`config.mk`:
```
export PLATFORM = asap7
export DESIGN_NAME = key_schedule_ctrl
export DESIGN_NICKNAME = d
export VERILOG_FILES = /design/src/rtl/key_schedule_ctrl.sv
export SDC_FILE = /design/constraint.sdc
export NUM_CORES = 2
export LEC_CHECK = 0
export ABC_AREA = 1
export ABC_CLOCK_PERIOD_IN_PS = 480
export BUFFER_PORTS_ARGS = -buffer_cell BUFx3_ASAP7_75t_R
export CAP_MARGIN = 10
export CORE_ASPECT_RATIO = 0.6
export CORE_MARGIN = 1
export CORE_UTILIZATION = 25
export CORNER = BC
export CTS_CLUSTER_SIZE = 8
export DETAILED_ROUTE_END_ITERATION = 6
export PLACE_DENSITY = 0.41
export SLEW_MARGIN = 20
export SYNTH_ARGS = -nofsm -noshare
export SYNTH_HDL_FRONTEND = slang
export SYNTH_SLANG_ARGS = --single-unit
```
`constraint.sdc`:
```
# times in ps, capacitances in fF
create_clock -name clock -period 480 [get_ports clock]
set_input_delay 24 -clock clock [delete_from_list [all_inputs] [get_ports clock]]
set_output_delay 24 -clock clock [all_outputs]
set_load 2 [all_outputs]
```
`src/rtl/key_schedule_ctrl.sv`:
```
// Iterative AES-128 key-schedule controller: one shared expansion step sequenced over
// NUM_ROUNDS cycles, with an indexed round-key buffer readable as soon as each key lands.
module key_schedule_ctrl #(
  parameter int unsigned NUM_ROUNDS = 10
) (
  input  logic         clock,
  input  logic         reset,
  input  logic         i_key_valid,
  output logic         o_key_ready,
  input  logic [127:0] i_key,
  output logic         o_busy,
  output logic         o_keys_valid,
  input  logic         i_rk_req,
  input  logic [3:0]   i_rk_idx,
  output logic         o_rk_valid,
  output logic [127:0] o_round_key,
  output logic         o_rk_err
);

  localparam int unsigned Depth = NUM_ROUNDS + 1;
  localparam int unsigned IdxW  = $clog2(Depth);
  localparam logic [3:0]  LastRound = 4'(NUM_ROUNDS);

  // Byte x of the S-box lives at bits [{~x, 3'b000} +: 8].
  localparam logic [2047:0] SboxTable = {
    128'h637c777bf26b6fc53001672bfed7ab76, 128'hca82c97dfa5947f0add4a2af9ca472c0,
    128'hb7fd9326363ff7cc34a5e5f171d83115, 128'h04c723c31896059a071280e2eb27b275,
    128'h09832c1a1b6e5aa0523bd6b329e32f84, 128'h53d100ed20fcb15b6acbbe394a4c58cf,
    128'hd0efaafb434d338545f9027f503c9fa8, 128'h51a3408f929d38f5bcb6da2110fff3d2,
    128'hcd0c13ec5f974417c4a77e3d645d1973, 128'h60814fdc222a908846eeb814de5e0bdb,
    128'he0323a0a4906245cc2d3ac629195e479, 128'he7c8376d8dd54ea96c56f4ea657aae08,
    128'hba78252e1ca6b4c6e8dd741f4bbd8b8a, 128'h703eb5664803f60e613557b986c11d9e,
    128'he1f8981169d98e949b1e87e9ce5528df, 128'h8ca1890dbfe6426841992d0fb054bb16
  };

  typedef enum logic [1:0] {StIdle, StExpand, StReady} state_e;

  function automatic logic [7:0] sbox(input logic [7:0] x);
    logic [10:0] pos;
    pos = {~x, 3'b000};
    return SboxTable[pos +: 8];
  endfunction

  function automatic logic [7:0] rcon(input logic [3:0] k);
    case (k)
      4'd1:    return 8'h01;
      4'd2:    return 8'h02;
      4'd3:    return 8'h04;
      4'd4:    return 8'h08;
      4'd5:    return 8'h10;
      4'd6:    return 8'h20;
      4'd7:    return 8'h40;
      4'd8:    return 8'h80;
      4'd9:    return 8'h1b;
      4'd10:   return 8'h36;
      default: return 8'h00;
    endcase
  endfunction

  state_e         state_q;
  logic [3:0]     wr_cnt_q;
  logic [127:0]   work_q;
  logic [127:0]   key_buf [Depth];
  logic           key_ready_q;

  logic           accept;
  logic           rd_ok;
  logic [31:0]    w0, w1, w2, w3;
  logic [31:0]    rot_w, sub_w, t_w;
  logic [31:0]    n0, n1, n2, n3;
  logic [127:0]   next_key;

  assign o_key_ready = key_ready_q;
  assign accept      = i_key_valid && key_ready_q;
  // An accept in the same cycle invalidates the buffer, so it always wins over a read.
  assign rd_ok       = i_rk_req && !accept && (i_rk_idx < wr_cnt_q) && (i_rk_idx <= LastRound);

  // Expansion step works from the dedicated working register, never the buffer.
  assign {w0, w1, w2, w3} = work_q;
  assign rot_w    = {w3[23:0], w3[31:24]};
  assign sub_w    = {sbox(rot_w[31:24]), sbox(rot_w[23:16]), sbox(rot_w[15:8]), sbox(rot_w[7:0])};
  assign t_w      = sub_w ^ {rcon(wr_cnt_q), 24'h000000};
  assign n0       = w0 ^ t_w;
  assign n1       = w1 ^ n0;
  assign n2       = w2 ^ n1;
  assign n3       = w3 ^ n2;
  assign next_key = {n0, n1, n2, n3};

  always_ff @(posedge clock or negedge reset) begin
    if (!reset) begin
      state_q      <= StIdle;
      wr_cnt_q     <= 4'd0;
      work_q       <= 128'd0;
      key_ready_q  <= 1'b1;
      o_busy       <= 1'b0;
      o_keys_valid <= 1'b0;
      o_rk_valid   <= 1'b0;
      o_rk_err     <= 1'b0;
      o_round_key  <= 128'd0;
    end else begin
      o_rk_valid <= rd_ok;
      o_rk_err   <= i_rk_req && !rd_ok;
      if (rd_ok) begin
        o_round_key <= key_buf[i_rk_idx[IdxW-1:0]];
      end
      case (state_q)
        StIdle, StReady: begin
          if (accept) begin
            state_q      <= StExpand;
            wr_cnt_q     <= 4'd1;
            work_q       <= i_key;
            key_ready_q  <= 1'b0;
            o_busy       <= 1'b1;
            o_keys_valid <= 1'b0;
          end
        end
        StExpand: begin
          work_q   <= next_key;
          wr_cnt_q <= wr_cnt_q + 4'd1;
          if (wr_cnt_q == LastRound) begin
            state_q      <= StReady;
            key_ready_q  <= 1'b1;
            o_busy       <= 1'b0;
            o_keys_valid <= 1'b1;
          end
        end
        default: state_q <= StIdle;
      endcase
    end
  end

  // Buffer contents are never exposed before being written, so it needs no reset.
  always_ff @(posedge clock) begin
    if (accept) begin
      key_buf[0] <= i_key;
    end else if (state_q == StExpand) begin
      key_buf[wr_cnt_q[IdxW-1:0]] <= next_key;
    end
  end

endmodule

```
`asap7_excerpts/config.mk`:
```
# Excerpt of asap7/config.mk
# A value set with ?= is a default, which the design's own settings replace.
export DONT_USE_CELLS          = *x1p*_ASAP7* *xp*_ASAP7*
export DONT_USE_CELLS          += SDF* ICG*
export IO_PLACER_H             ?= M4
export IO_PLACER_V             ?= M5
export MIN_ROUTING_LAYER       ?= M2
export MIN_CLK_ROUTING_LAYER   ?= M4
export MAX_ROUTING_LAYER       ?= M7
```
`asap7_excerpts/tech.lef`:
```
# Excerpt of asap7/lef/asap7_tech_1x_201209.lef
LAYER M2
  TYPE ROUTING ;
  DIRECTION HORIZONTAL ;
  WIDTH 0.018 ;
  PITCH 0.045 0.036 ;
END M2
LAYER M3
  TYPE ROUTING ;
  DIRECTION VERTICAL ;
  PITCH 0.036 ;
  WIDTH 0.018 ;
END M3
LAYER M4
  TYPE ROUTING ;
  DIRECTION HORIZONTAL ;
  PITCH 0.048 ;
  WIDTH 0.024 ;
END M4
LAYER M5
  TYPE ROUTING ;
  DIRECTION VERTICAL ;
  PITCH 0.048 ;
  WIDTH 0.024 ;
END M5
LAYER M6
  TYPE ROUTING ;
  DIRECTION HORIZONTAL ;
  PITCH 0.064 ;
  WIDTH 0.032 ;
END M6
LAYER M7
  TYPE ROUTING ;
  DIRECTION VERTICAL ;
  PITCH 0.064 ;
  WIDTH 0.032 ;
  TYPE ROUTING ;
  DIRECTION VERTICAL ;
END M7
# Excerpt of asap7/lef/asap7sc7p5t_28_R_1x_220121a.lef
SITE asap7sc7p5t
  CLASS CORE ;
  SIZE 0.054 BY 0.270 ;
END asap7sc7p5t
```
`asap7_excerpts/setRC.tcl`:
```
# Excerpt of asap7/setRC.tcl
# kohm/um and fF/um, for estimates until the routed wires are extracted.
set_layer_rc -layer M2 -resistance 4.62311E-02 -capacitance 1.84542E-01
set_layer_rc -layer M3 -resistance 3.63251E-02 -capacitance 1.53955E-01
set_layer_rc -layer M4 -resistance 2.03083E-02 -capacitance 1.89434E-01
set_layer_rc -layer M5 -resistance 1.93005E-02 -capacitance 1.71593E-01
set_layer_rc -layer M6 -resistance 1.18619E-02 -capacitance 1.76146E-01
set_layer_rc -layer M7 -resistance 1.25311E-02 -capacitance 1.47030E-01
set_wire_rc -signal -resistance 3.23151E-02 -capacitance 1.73323E-01
set_wire_rc -clock -resistance 5.13971E-02 -capacitance 1.44549E-01
```
`asap7_excerpts/cells.lib`:
```
/* Excerpt of the cell library that the flow read, with its values unchanged. Cells: for some kinds
   of gate, the type with the most instances after synthesis. Some cells of the worst setup path
   after synthesis are included. Delay tables are given for some arcs of that path, cut to the rows
   and columns near its slews and loads. Of an arc's conditions, only those that set its delay on
   the path are kept. The other tables are samples, cut to their first index points. All files have
   the units and conditions of the first. Other cells, attributes and tables are omitted. */
/* asap7/lib/NLDM/asap7sc7p5t_AO_RVT_FF_nldm_211120.lib.gz */
library (asap7sc7p5t_AO_RVT_FF_nldm_211120) {
  delay_model : table_lookup;
  capacitive_load_unit (1,ff);
  leakage_power_unit : "1pW";
  time_unit : "1ps";
  voltage_unit : "1V";
  nom_temperature : 0;
  nom_voltage : 0.77;
  operating_conditions (PVT_0P77V_0C) {
    process : 1;
    temperature : 0;
    voltage : 0.77;
  }
  lu_table_template (delay_template_7x7_x1) {
    variable_1 : input_net_transition;
    variable_2 : total_output_net_capacitance;
  }
  power_lut_template (power_template_7x7_x1) {
    variable_1 : input_transition_time;
    variable_2 : total_output_net_capacitance;
  }
  cell (AO21x1_ASAP7_75t_R) {
    area : 0.08748;
    leakage_power () {
      value : 82.0151;
    }
    pin (Y) {
      direction : output;
      function : "(A1 * A2) + (B)";
      internal_power () {
        related_pin : "B";
        when : "(!A1 * !A2)";
        rise_power (power_template_7x7_x1) {
          index_1 ("5, 10, 20");
          index_2 ("0.72, 1.44, 2.88");
          values ( \
            "0.124563, 0.130423, 0.135505", \
            "0.118582, 0.123404, 0.128664", \
            "0.11508, 0.119451, 0.125006" \
          );
        }
      }
    }
    pin (A1) {
      direction : input;
      capacitance : 0.620008;
    }
    pin (A2) {
      direction : input;
      capacitance : 0.634173;
    }
    pin (B) {
      direction : input;
      capacitance : 0.634463;
    }
  }
  cell (AOI21x1_ASAP7_75t_R) {
    area : 0.11664;
    pin (Y) {
      direction : output;
      function : "(!A1 * !B) + (!A2 * !B)";
      timing () {
        related_pin : "A2";
        timing_sense : negative_unate;
        timing_type : combinational;
        cell_rise (delay_template_7x7_x1) {
          index_1 ("10, 20, 40");
          index_2 ("0.36, 0.72, 1.44, 2.88");
          values ( \
            "7.76555, 8.77546, 10.6628, 14.3608", \
            "9.39493, 10.5845, 12.7651, 16.7629", \
            "11.7534, 13.1869, 15.8286, 20.4805" \
          );
        }
      }
    }
    pin (A1) {
      direction : input;
      capacitance : 1.23979;
    }
    pin (A2) {
      direction : input;
      capacitance : 1.08977;
    }
    pin (B) {
      direction : input;
      capacitance : 1.24162;
    }
  }
}
/* asap7/lib/NLDM/asap7sc7p5t_INVBUF_RVT_FF_nldm_220122.lib.gz */
library (asap7sc7p5t_INVBUF_RVT_FF_nldm_211120) {
  lu_table_template (delay_template_7x7_x1) {
    variable_1 : input_net_transition;
    variable_2 : total_output_net_capacitance;
  }
  cell (BUFx12f_ASAP7_75t_R) {
    area : 0.26244;
    pin (Y) {
      direction : output;
      function : "A";
      timing () {
        related_pin : "A";
        timing_sense : positive_unate;
        timing_type : combinational;
        cell_fall (delay_template_7x7_x1) {
          index_1 ("10, 20, 40, 80");
          index_2 ("5.76, 11.52, 23.04");
          values ( \
            "13.8548, 15.603, 18.5397", \
            "16.8647, 18.6264, 21.5805", \
            "21.2243, 23.0763, 26.1282", \
            "27.3667, 29.3252, 32.5475" \
          );
        }
      }
    }
    pin (A) {
      direction : input;
      capacitance : 2.60175;
    }
  }
  cell (INVx1_ASAP7_75t_R) {
    area : 0.04374;
    leakage_power () {
      value : 32.6162;
    }
    pin (Y) {
      direction : output;
      function : "!A";
    }
    pin (A) {
      direction : input;
      capacitance : 0.683716;
    }
  }
}
/* asap7/lib/NLDM/asap7sc7p5t_OA_RVT_FF_nldm_211120.lib.gz */
library (asap7sc7p5t_OA_RVT_FF_nldm_211120) {
  lu_table_template (delay_template_7x7_x1) {
    variable_1 : input_net_transition;
    variable_2 : total_output_net_capacitance;
  }
  cell (OAI21x1_ASAP7_75t_R) {
    area : 0.11664;
    pin (Y) {
      direction : output;
      function : "(!A1 * !A2) + (!B)";
      timing () {
        related_pin : "B";
        timing_sense : negative_unate;
        timing_type : combinational;
        when : "(!A1 * A2)";
        cell_rise (delay_template_7x7_x1) {
          index_1 ("10, 20");
          index_2 ("2.88, 5.76, 11.52");
          values ( \
            "9.24196, 13.1404, 20.8487", \
            "12.1151, 16.6274, 24.3531" \
          );
        }
      }
    }
    pin (A1) {
      direction : input;
      capacitance : 1.23921;
    }
    pin (A2) {
      direction : input;
      capacitance : 1.07892;
    }
    pin (B) {
      direction : input;
      capacitance : 1.37889;
    }
  }
}
/* asap7/lib/NLDM/asap7sc7p5t_SIMPLE_RVT_FF_nldm_211120.lib.gz */
library (asap7sc7p5t_SIMPLE_RVT_FF_nldm_250407) {
  lu_table_template (delay_template_7x7) {
    variable_1 : input_net_transition;
    variable_2 : total_output_net_capacitance;
  }
  cell (NAND2x1_ASAP7_75t_R) {
    area : 0.08748;
    cell_leakage_power : 73.0228;
    leakage_power () {
      value : 73.0228;
    }
    pin (Y) {
      direction : output;
      function : "(!A) + (!B)";
    }
    pin (A) {
      direction : input;
      capacitance : 1.07898;
    }
    pin (B) {
      direction : input;
      capacitance : 1.08055;
    }
  }
  cell (NAND2x2_ASAP7_75t_R) {
    area : 0.1458;
    pin (Y) {
      direction : output;
      function : "(!A) + (!B)";
      timing () {
        related_pin : "B";
        timing_sense : negative_unate;
        timing_type : combinational;
        cell_fall (delay_template_7x7) {
          index_1 ("20, 40");
          index_2 ("1.44, 2.88, 5.76");
          values ( \
            "7.66387, 10.1078, 13.9841", \
            "9.16517, 12.4305, 17.5801" \
          );
        }
      }
    }
    pin (A) {
      direction : input;
      capacitance : 2.09909;
    }
    pin (B) {
      direction : input;
      capacitance : 2.22176;
    }
  }
  cell (NOR2x1_ASAP7_75t_R) {
    area : 0.08748;
    cell_leakage_power : 45.8729;
    leakage_power () {
      value : 45.8729;
    }
    pin (Y) {
      direction : output;
      function : "(!A * !B)";
    }
    pin (A) {
      direction : input;
      capacitance : 1.08944;
    }
    pin (B) {
      direction : input;
      capacitance : 1.10419;
    }
  }
  cell (XOR2x2_ASAP7_75t_R) {
    area : 0.16038;
    pin (Y) {
      direction : output;
      function : "(A * !B) + (!A * B)";
      timing () {
        related_pin : "A";
        timing_sense : non_unate;
        timing_type : combinational;
        cell_rise (delay_template_7x7) {
          index_1 ("10, 20, 40, 80");
          index_2 ("5.76, 11.52, 23.04");
          values ( \
            "32.0635, 40.1134, 55.4939", \
            "34.6614, 42.7134, 58.1006", \
            "38.463, 46.5056, 61.9142", \
            "44.0942, 52.1406, 67.5065" \
          );
        }
      }
    }
    pin (A) {
      direction : input;
      capacitance : 0.995826;
    }
    pin (B) {
      direction : input;
      capacitance : 1.08174;
    }
  }
}
/* asap7/lib/NLDM/asap7sc7p5t_SEQ_RVT_FF_nldm_220123.lib */
library (asap7sc7p5t_SEQ_RVT_FF_nldm_220123) {
  lu_table_template (delay_template_7x7) {
    variable_1 : input_net_transition;
    variable_2 : total_output_net_capacitance;
  }
  power_lut_template (passive_power_template_7x1) {
    variable_1 : input_transition_time;
  }
  cell (DFFASRHQNx1_ASAP7_75t_R) {
    area : 0.37908;
    pin (QN) {
      direction : output;
      function : "IQN";
      timing () {
        related_pin : "CLK";
        timing_sense : non_unate;
        timing_type : rising_edge;
        cell_fall (delay_template_7x7) {
          index_1 ("5, 10");
          index_2 ("2.88, 5.76, 11.52");
          values ( \
            "46.7566, 56.3899, 71.9257", \
            "48.2945, 57.9249, 73.4601" \
          );
        }
      }
    }
    pin (CLK) {
      direction : input;
      capacitance : 0.503152;
    }
    pin (D) {
      direction : input;
      capacitance : 0.623429;
    }
    pin (RESETN) {
      direction : input;
      capacitance : 0.802909;
    }
    pin (SETN) {
      direction : input;
      capacitance : 1.16446;
    }
    ff (IQN,IQNN) {
      clear : "!SETN";
      clocked_on : "CLK";
      next_state : "!D";
      preset : "!RESETN";
    }
  }
  cell (DFFHQNx1_ASAP7_75t_R) {
    area : 0.2916;
    leakage_power () {
      value : 150.698;
    }
    pin (QN) {
      direction : output;
      function : "IQN";
    }
    pin (CLK) {
      direction : input;
      capacitance : 0.52201;
      internal_power () {
        when : "(!D * !QN)";
        fall_power (passive_power_template_7x1) {
          index_1 ("5, 10");
          values ( \
            "0.729938, 0.724046" \
          );
        }
      }
    }
    pin (D) {
      direction : input;
      capacitance : 0.62135;
    }
    ff (IQN,IQNN) {
      clocked_on : "CLK";
      next_state : "!D";
    }
  }
}
```
**Yosys cells after proc, flatten, opt, wreduce, memory -nomap -nowiden**

Memory sizes are Yosys's and may differ from the RTL's. A register that Yosys moved wholly into a read port is not among the register bits.
Cells that the tools add are included.

- $add $sub $neg: 1
- Multipliers: 0
- Div/mod/pow operators: 0
- Magnitude comparators: 2
- Equality and inequality tests: 5
- Shift operators: 4
- Muxes and demuxes: 21
- Bitwise gates (word level): 9
- Reductions and logical operators: 15

Operators by type and width:

| cell | number |
|---|---|
| variable part select 2048 x 12 -> 8 bit, first input constant | 4 |
| two-way mux 128 bit | 2 |
| one-hot mux 128 bit (2 select lines) | 1 |
| XOR 32 bit | 5 |
| OR reduction 128 bit | 1 |
| inverter 8 bit | 4 |
| two-way mux 1 bit | 10 |
| two-way mux 4 bit | 2 |
| one-hot mux 4 bit (2 select lines) | 1 |
| logical AND 1 bit | 5 |
| adder 4 x 1 -> 4 bit, second input constant | 1 |
| equality test 4 bit, second input constant | 1 |
| less-or-equal comparator 4 bit, second input constant | 1 |
| less-than comparator 4 bit | 1 |
| two-way mux 2 bit | 2 |
| inequality test 2 bit, second input constant | 2 |
| one-hot mux 1 bit (2 select lines) | 2 |
| one-hot mux 2 bit (2 select lines) | 1 |
| AND reduction 2 bit | 2 |
| zero test 1 bit | 3 |
| AND reduction 3 bit | 1 |
| equality test 2 x 1 -> 1 bit, second input constant | 1 |
| equality test 2 bit, second input constant | 1 |
| zero test 2 bit | 1 |
| other kinds (2) | 2 |

- Register bits: 139
- Bits in latches: 0
- Memory bits (writable): 1,408
- Bits in read-only memories: 128
- Input port bits: 136
- Output and inout port bits: 133
- Word-level logic and storage cells: 67
- Memories: 2

Memories:

| memory | words | width | read ports | clocked after memory_dff | wr ports | RTL line | RTL |
|---|---|---|---|---|---|---|---|
| key_buf | 11 | 128 | 1 | 1 | 1 | 63 | `logic [127:0] key_buf [Depth];` |
| (name not given) | 16 | 8 | 1 | 0 | 0 | 45 | `case (k)` |

**Logic depth before layout (Yosys ltp)**

- Depth in word-level cells: 8
- Depth in mapped cells: 20
- Depth with buffers taken out: 18

**Worst setup path after synthesis**

OpenSTA, ideal clock, no wires.

- Path type: register to register
- Start: register work_q[17]
- End: memory key_buf[0][26]
- Setup time: 14.7 ps
- Data arrival time: 331.8 ps
- Required time: 465.3 ps
- Setup slack: 133.5 ps
- Stages on the path, launching flop included: 18
- Path buffers: 2
- Clock period less this slack: 346.5 ps
- Path through: DFFASRHQNx1 -> BUFx12f -> BUFx12f -> OAI21x1 -> INVx4 -> OAI21x1 -> NAND2x2 -> NAND2x1 -> AOI21x1 -> NAND2x1 -> NAND2x2 -> NAND3x2 -> NAND3x1 -> AOI21x1 -> NOR2x2 -> XOR2x2 -> AOI21x1 -> AOI21x1

- Longest elaborated chain between the ends: 8

Ends and longest elaborated chain:

| element | RTL line | RTL |
|---|---|---|
| from (decl) | 62 | `logic [127:0] work_q;` |
| from (signal assigned) | 111 | `work_q <= i_key;` |
| from (signal assigned) | 118 | `work_q <= next_key;` |
| inverter 8 bit | 40 | `pos = {~x, 3'b000};` |
| variable part select 2048 x 12 -> 8 bit | 41 | `return SboxTable[pos +: 8];` |
| XOR 32 bit | 82 | `assign t_w = sub_w ^ {rcon(wr_cnt_q), 24'h000000};` |
| XOR 32 bit | 83 | `assign n0 = w0 ^ t_w;` |
| XOR 32 bit | 84 | `assign n1 = w1 ^ n0;` |
| XOR 32 bit | 85 | `assign n2 = w2 ^ n1;` |
| XOR 32 bit | 86 | `assign n3 = w3 ^ n2;` |
| two-way mux 128 bit (no line) | - |  |
| to (decl) | 63 |  |

Every way passes these cells.

**Final worst setup path**

- Start: register work_q[25]
- End: memory key_buf[0][36]

- Longest elaborated chain between the ends: 7

Ends and longest elaborated chain:

| element | RTL line |
|---|---|
| inverter 8 bit | 40 |
| variable part select 2048 x 12 -> 8 bit | 41 |
| XOR 32 bit | 82 |
| XOR 32 bit | 83 |
| XOR 32 bit | 84 |
| XOR 32 bit | 85 |
| two-way mux 128 bit (no line) | - |

Every way passes these cells.

**The excerpt's cells in the synthesized netlist**

Instances and area:

| library cell | number | area of all instances (um2) |
|---|---|---|
| AO21x1 | 1,962 | 171.636 |
| DFFHQNx1 | 1,408 | 410.573 |
| NOR2x1 | 1,359 | 118.885 |
| NAND2x1 | 1,269 | 111.012 |
| INVx1 | 1,170 | 51.176 |
| AOI21x1 | 1,104 | 128.771 |
| OAI21x1 | 731 | 85.264 |
| DFFASRHQNx1 | 267 | 101.214 |
| NAND2x2 | 24 | 3.499 |
| XOR2x2 | 17 | 2.726 |
| BUFx12f | 4 | 1.050 |
| types not in the excerpt (31) | 2,898 | 285.243 |
| all cells | 12,213 | 1,471.049 |

**Worst setup path after synthesis, arc by arc**

OpenSTA, ideal clock, no wires.

- Path type: register to register
- Clock arrival at the launching flip-flop: 0.0 ps

Arc by arc:

| library cell | timing arc | edges | slew at the input (ps) | fanout | output load (fF) | arc delay (ps) | output arrival (ps) |
|---|---|---|---|---|---|---|---|
| DFFASRHQNx1 | CLK->QN | rise->fall | 0.0 | 2 | 4.82 | 51.7 | 51.7 |
| BUFx12f | A->Y | fall->fall | 36.0 | 10 | 12.78 | 22.5 | 74.2 |
| BUFx12f | A->Y | fall->fall | 10.9 | 10 | 14.08 | 16.5 | 90.8 |
| OAI21x1 | A1->Y | fall->rise | 10.7 | 6 | 7.75 | 27.3 | 118.1 |
| INVx4 | A->Y | rise->fall | 50.1 | 6 | 6.61 | 14.5 | 132.6 |
| OAI21x1 | B->Y | fall->rise | 18.6 | 2 | 3.31 | 12.4 | 145.0 |
| NAND2x2 | B->Y | rise->fall | 31.2 | 2 | 2.13 | 9.9 | 154.9 |
| NAND2x1 | A->Y | fall->rise | 13.0 | 1 | 1.09 | 11.4 | 166.2 |
| AOI21x1 | A2->Y | rise->fall | 13.0 | 1 | 1.05 | 8.1 | 174.3 |
| NAND2x1 | A->Y | fall->rise | 20.3 | 1 | 2.22 | 17.0 | 191.3 |
| NAND2x2 | B->Y | rise->fall | 20.7 | 2 | 3.97 | 11.7 | 202.9 |
| NAND3x2 | B->Y | fall->rise | 15.3 | 3 | 3.91 | 16.3 | 219.3 |
| NAND3x1 | A->Y | rise->fall | 24.0 | 2 | 2.17 | 12.5 | 231.8 |
| AOI21x1 | A2->Y | fall->rise | 18.1 | 1 | 2.04 | 14.0 | 245.8 |
| NOR2x2 | A->Y | rise->fall | 19.2 | 10 | 9.77 | 21.4 | 267.2 |
| XOR2x2 | A->Y | fall->rise | 30.0 | 9 | 5.98 | 36.9 | 304.1 |
| AOI21x1 | A2->Y | rise->fall | 22.3 | 4 | 4.36 | 16.7 | 320.8 |
| AOI21x1 | A2->Y | fall->rise | 25.7 | 1 | 0.62 | 11.0 | 331.8 |

- Data arrival time: 331.8 ps
- Required time: 465.3 ps
- Setup slack: 133.5 ps

==> metrics <==
status=completed; crit share post-route=98.9%; PwrDens=29,400 nW/um2; Seq/Total Area, Yosys=34.8%; drt first-iter violations=2,204; routed vias=124,154; Starting Density=25.1%; Max Cap Viol=0; drt drc=0; Crit Path Max Fanout=27; WL/cell=4.27 um; post-synthesis register bit count=1,675; Layout Nets=13,868; max-slew headroom at the worst pin=11.7%; placement row count=219; die area=6210 um2; Final Hold Fails=0; clock network power share=18.8%; Total Neg Setup Slack=0 ps; share of flip-flops with an asynchronous set or reset=15.9%; largest net degree at the start of global routing=109; TritonCTS Buffers=231; Adder-Cell Fraction of Synth Area=0%; vias per inst=8.51; Layout Cells excl Fill=14,593; Final setup viols=0; largest family of logic cells by synthesized area=compound AO/OA/AOI/OAI gates; WP data arrival=579 ps; flop2flop setup slack=5 ps; Synth Area per Inst=0.120 um2; CP endpoint kind=flip-flop; grt M3 use=19.3%; H-tree levels=4; global-route wire length before repair=82.0 mm; switching power=22,600 uW; antenna cell count=0; depth of the most critical reg-to-reg path=16; Post-Syn Instances=12,213; Critical Path RT=585 ps; ys flop type=DFFHQNx1; CTS tree=done; Worst-path clk slew=10 ps; Post-Route WL=62.4 mm; Core ar.=5850 um2; startpoint types=flip-flop; clock sinks=1,675; All-Layer GR Usage=11.5%; RSZ-0062 raised after global routing=no; fraction of layout instances using a drive strength above 1=27.4%; routing usage on M2=30.5%; simple-gate share of the synthesized area=19.6%; Max Freq=2.11 GHz; M4 Track Usage GR=6.08%; Tightest Pin Transition=282 ps; IO Pins=269; post-synthesis xor/xnor area fraction=0.273%; Static Leak=1.01 uW; clock buffer depth=4; GRT busiest layer=M2; Mapped Area=1470 um2; commonest non-fill, non-tap cell in the layout=AO21x1; Hold Path Class=in2reg; clock latency on the worst-skew pair=130 ps; number of global-route vias before repair=99,977; Worst Setup Path Type=reg2reg; Die W=101 um; Seq pwr share=23.4%; DP Wirelength=45.5 mm; Layout area overhead=16.2%; Max Transition Viols Final=0; Cell variety after synth=42; clk root buf=BUFx24; PortBufs=268; post-synthesis compound-gate area fraction=36.6%; Final ANT Viol Nets=0; sw frac=45.1%; GR Overflow Total=0; Int Pwr=27,600 uW; Die Y=61.4 um; combinational share of power=57.8%; Worst Skew=23.7 ps; minimum clock period=475 ps; Peak VDD IR=8000 uV; commonest cells after routing, fill and taps aside=AO21x1 (1,962), DFFHQNx1 (1,408), NOR2x1 (1,351); hold depth=11; Ys Warns=1; final RePlAce weighted congestion=0.646; TritonRoute pass-1 iters=4; placed cells=13,023
==> flip-flops by register name (all words and copies together) (netlist names) <==
signal	count
key_buf	1408
o_keys_valid	1
o_key_ready	1
o_rk_valid	1
o_busy	1
work_q	128
wr_cnt_q	4
o_rk_err	1
o_round_key	128
state_q	2
==> power by group through the flow <==
stage	logic, uW	registers [uW]	clock network [uW]
2_1_floorplan	21800	11700	0
6_report	29000	11800	9450
5_1_grt	30000	11900	9740
4_1_cts	28700	11800	9490
3_3_place_gp	27600	11900	0
3_5_place_dp	27500	11900	0
==> final cells by class <==
| class | instances | area, um2 |
|---|---|---|
| Clock buffer | 314 | 108 |
| Clock inverter | 11 | 4.52 |
| Fill cell | 27328 | 4140 |
| Inverter | 1203 | 53.8 |
| Multi-Input combinational cell | 8369 | 832 |
| Sequential cell | 1675 | 512 |
| Tap cell | 769 | 22.4 |
| Tie cell | 267 | 11.7 |
| Timing Repair Buffer | 1985 | 165 |
==> routing by layer <==
metal / up-vias / wire length [um]
M1: 43316 / -
M2: 72312 / 28300
M3: 7749 / 24900
M4: 767 / 8250
M5: 10 / 885
M6: 0 / 22
M7: - / 0
==> metrics by stage <==
step | util (%) | power (uW) | cell area (um2) | hold slack (ps) | setup WS [ps]
3_3_place_gp | 25.7 | 39500 | 1500 | 29.8 | 32.9
4_1_cts | 29.1 | 49900 | 1710 | 0.0761 | 9.66
3_5_place_dp | 25.7 | 39400 | 1500 | 29.6 | 28.6
5_1_grt | 29.2 | 51700 | 1710 | 22.0 | 0.555
2_1_floorplan | - | 33400 | 1480 | -1.79 | 134
6_report | 29.2 | 50200 | 1710 | 28.7 | 5.42
==> kinds of logic after synthesis <==
group | Yosys count
AOI/OAI and AO/OA | 5182
DFF | 1675
buffers and inverters | 2168
and+or+nand+nor | 3162
other | 1
xor gates and xnor gates | 25
==> cell usage after synthesis, types with 70 or more instances <==
master       number  area share (%)
AND3x1           93            0.55
NOR2x1         1359             8.1
OAI21x1         731             5.8
NAND3x1          90            0.98
NAND2x1        1269             7.5
AND2x2          233             1.4
BUFx3            70            0.42
OA211x2         106            0.84
DFFHQNx1       1408              28
AO21x1         1962              12
AO32x1          135             1.1
DFFASRHQNx1     267             6.9
INVx1          1170             3.5
BUFx2           841             4.2
AOI21x1        1104             8.8
OA21x2          975             6.8
==> final timing paths <==
path,end,from
min reg2reg,key_buf[7][42],key_buf[7][42]
min,key_buf[6][49],i_key[49]
max in group asynchronous,o_key_ready,reset
max,key_buf[0][36],work_q[25]
max reg2reg,key_buf[0][36],work_q[25]
min in group asynchronous,o_round_key[85],reset
==> timing repair <==
action,in CTS,in global routing
hold buffers,1235,0
setup buffers,0,0
endpoints found under the setup margin,0,13
gates resized for setup,0,6
hold endpoints to repair,1254,0
==> worst max-delay path, stage by stage, from the launching register on <==
cell and delay (ps):
DFFASRHQNx1 64, BUFx6f 30, OAI21x1 38, AOI21x1 34, NOR2x1 14, NAND2x1 19
NAND2x1 11, NAND2x1 15, INVx1 9, OAI21x1 37, AOI21x1 27, OAI21x1 23
AOI21x1 19, NOR2x2 22, AOI21x1 27, NAND2x1 18, OA21x2 18
(Power assumes the default switching activity.)
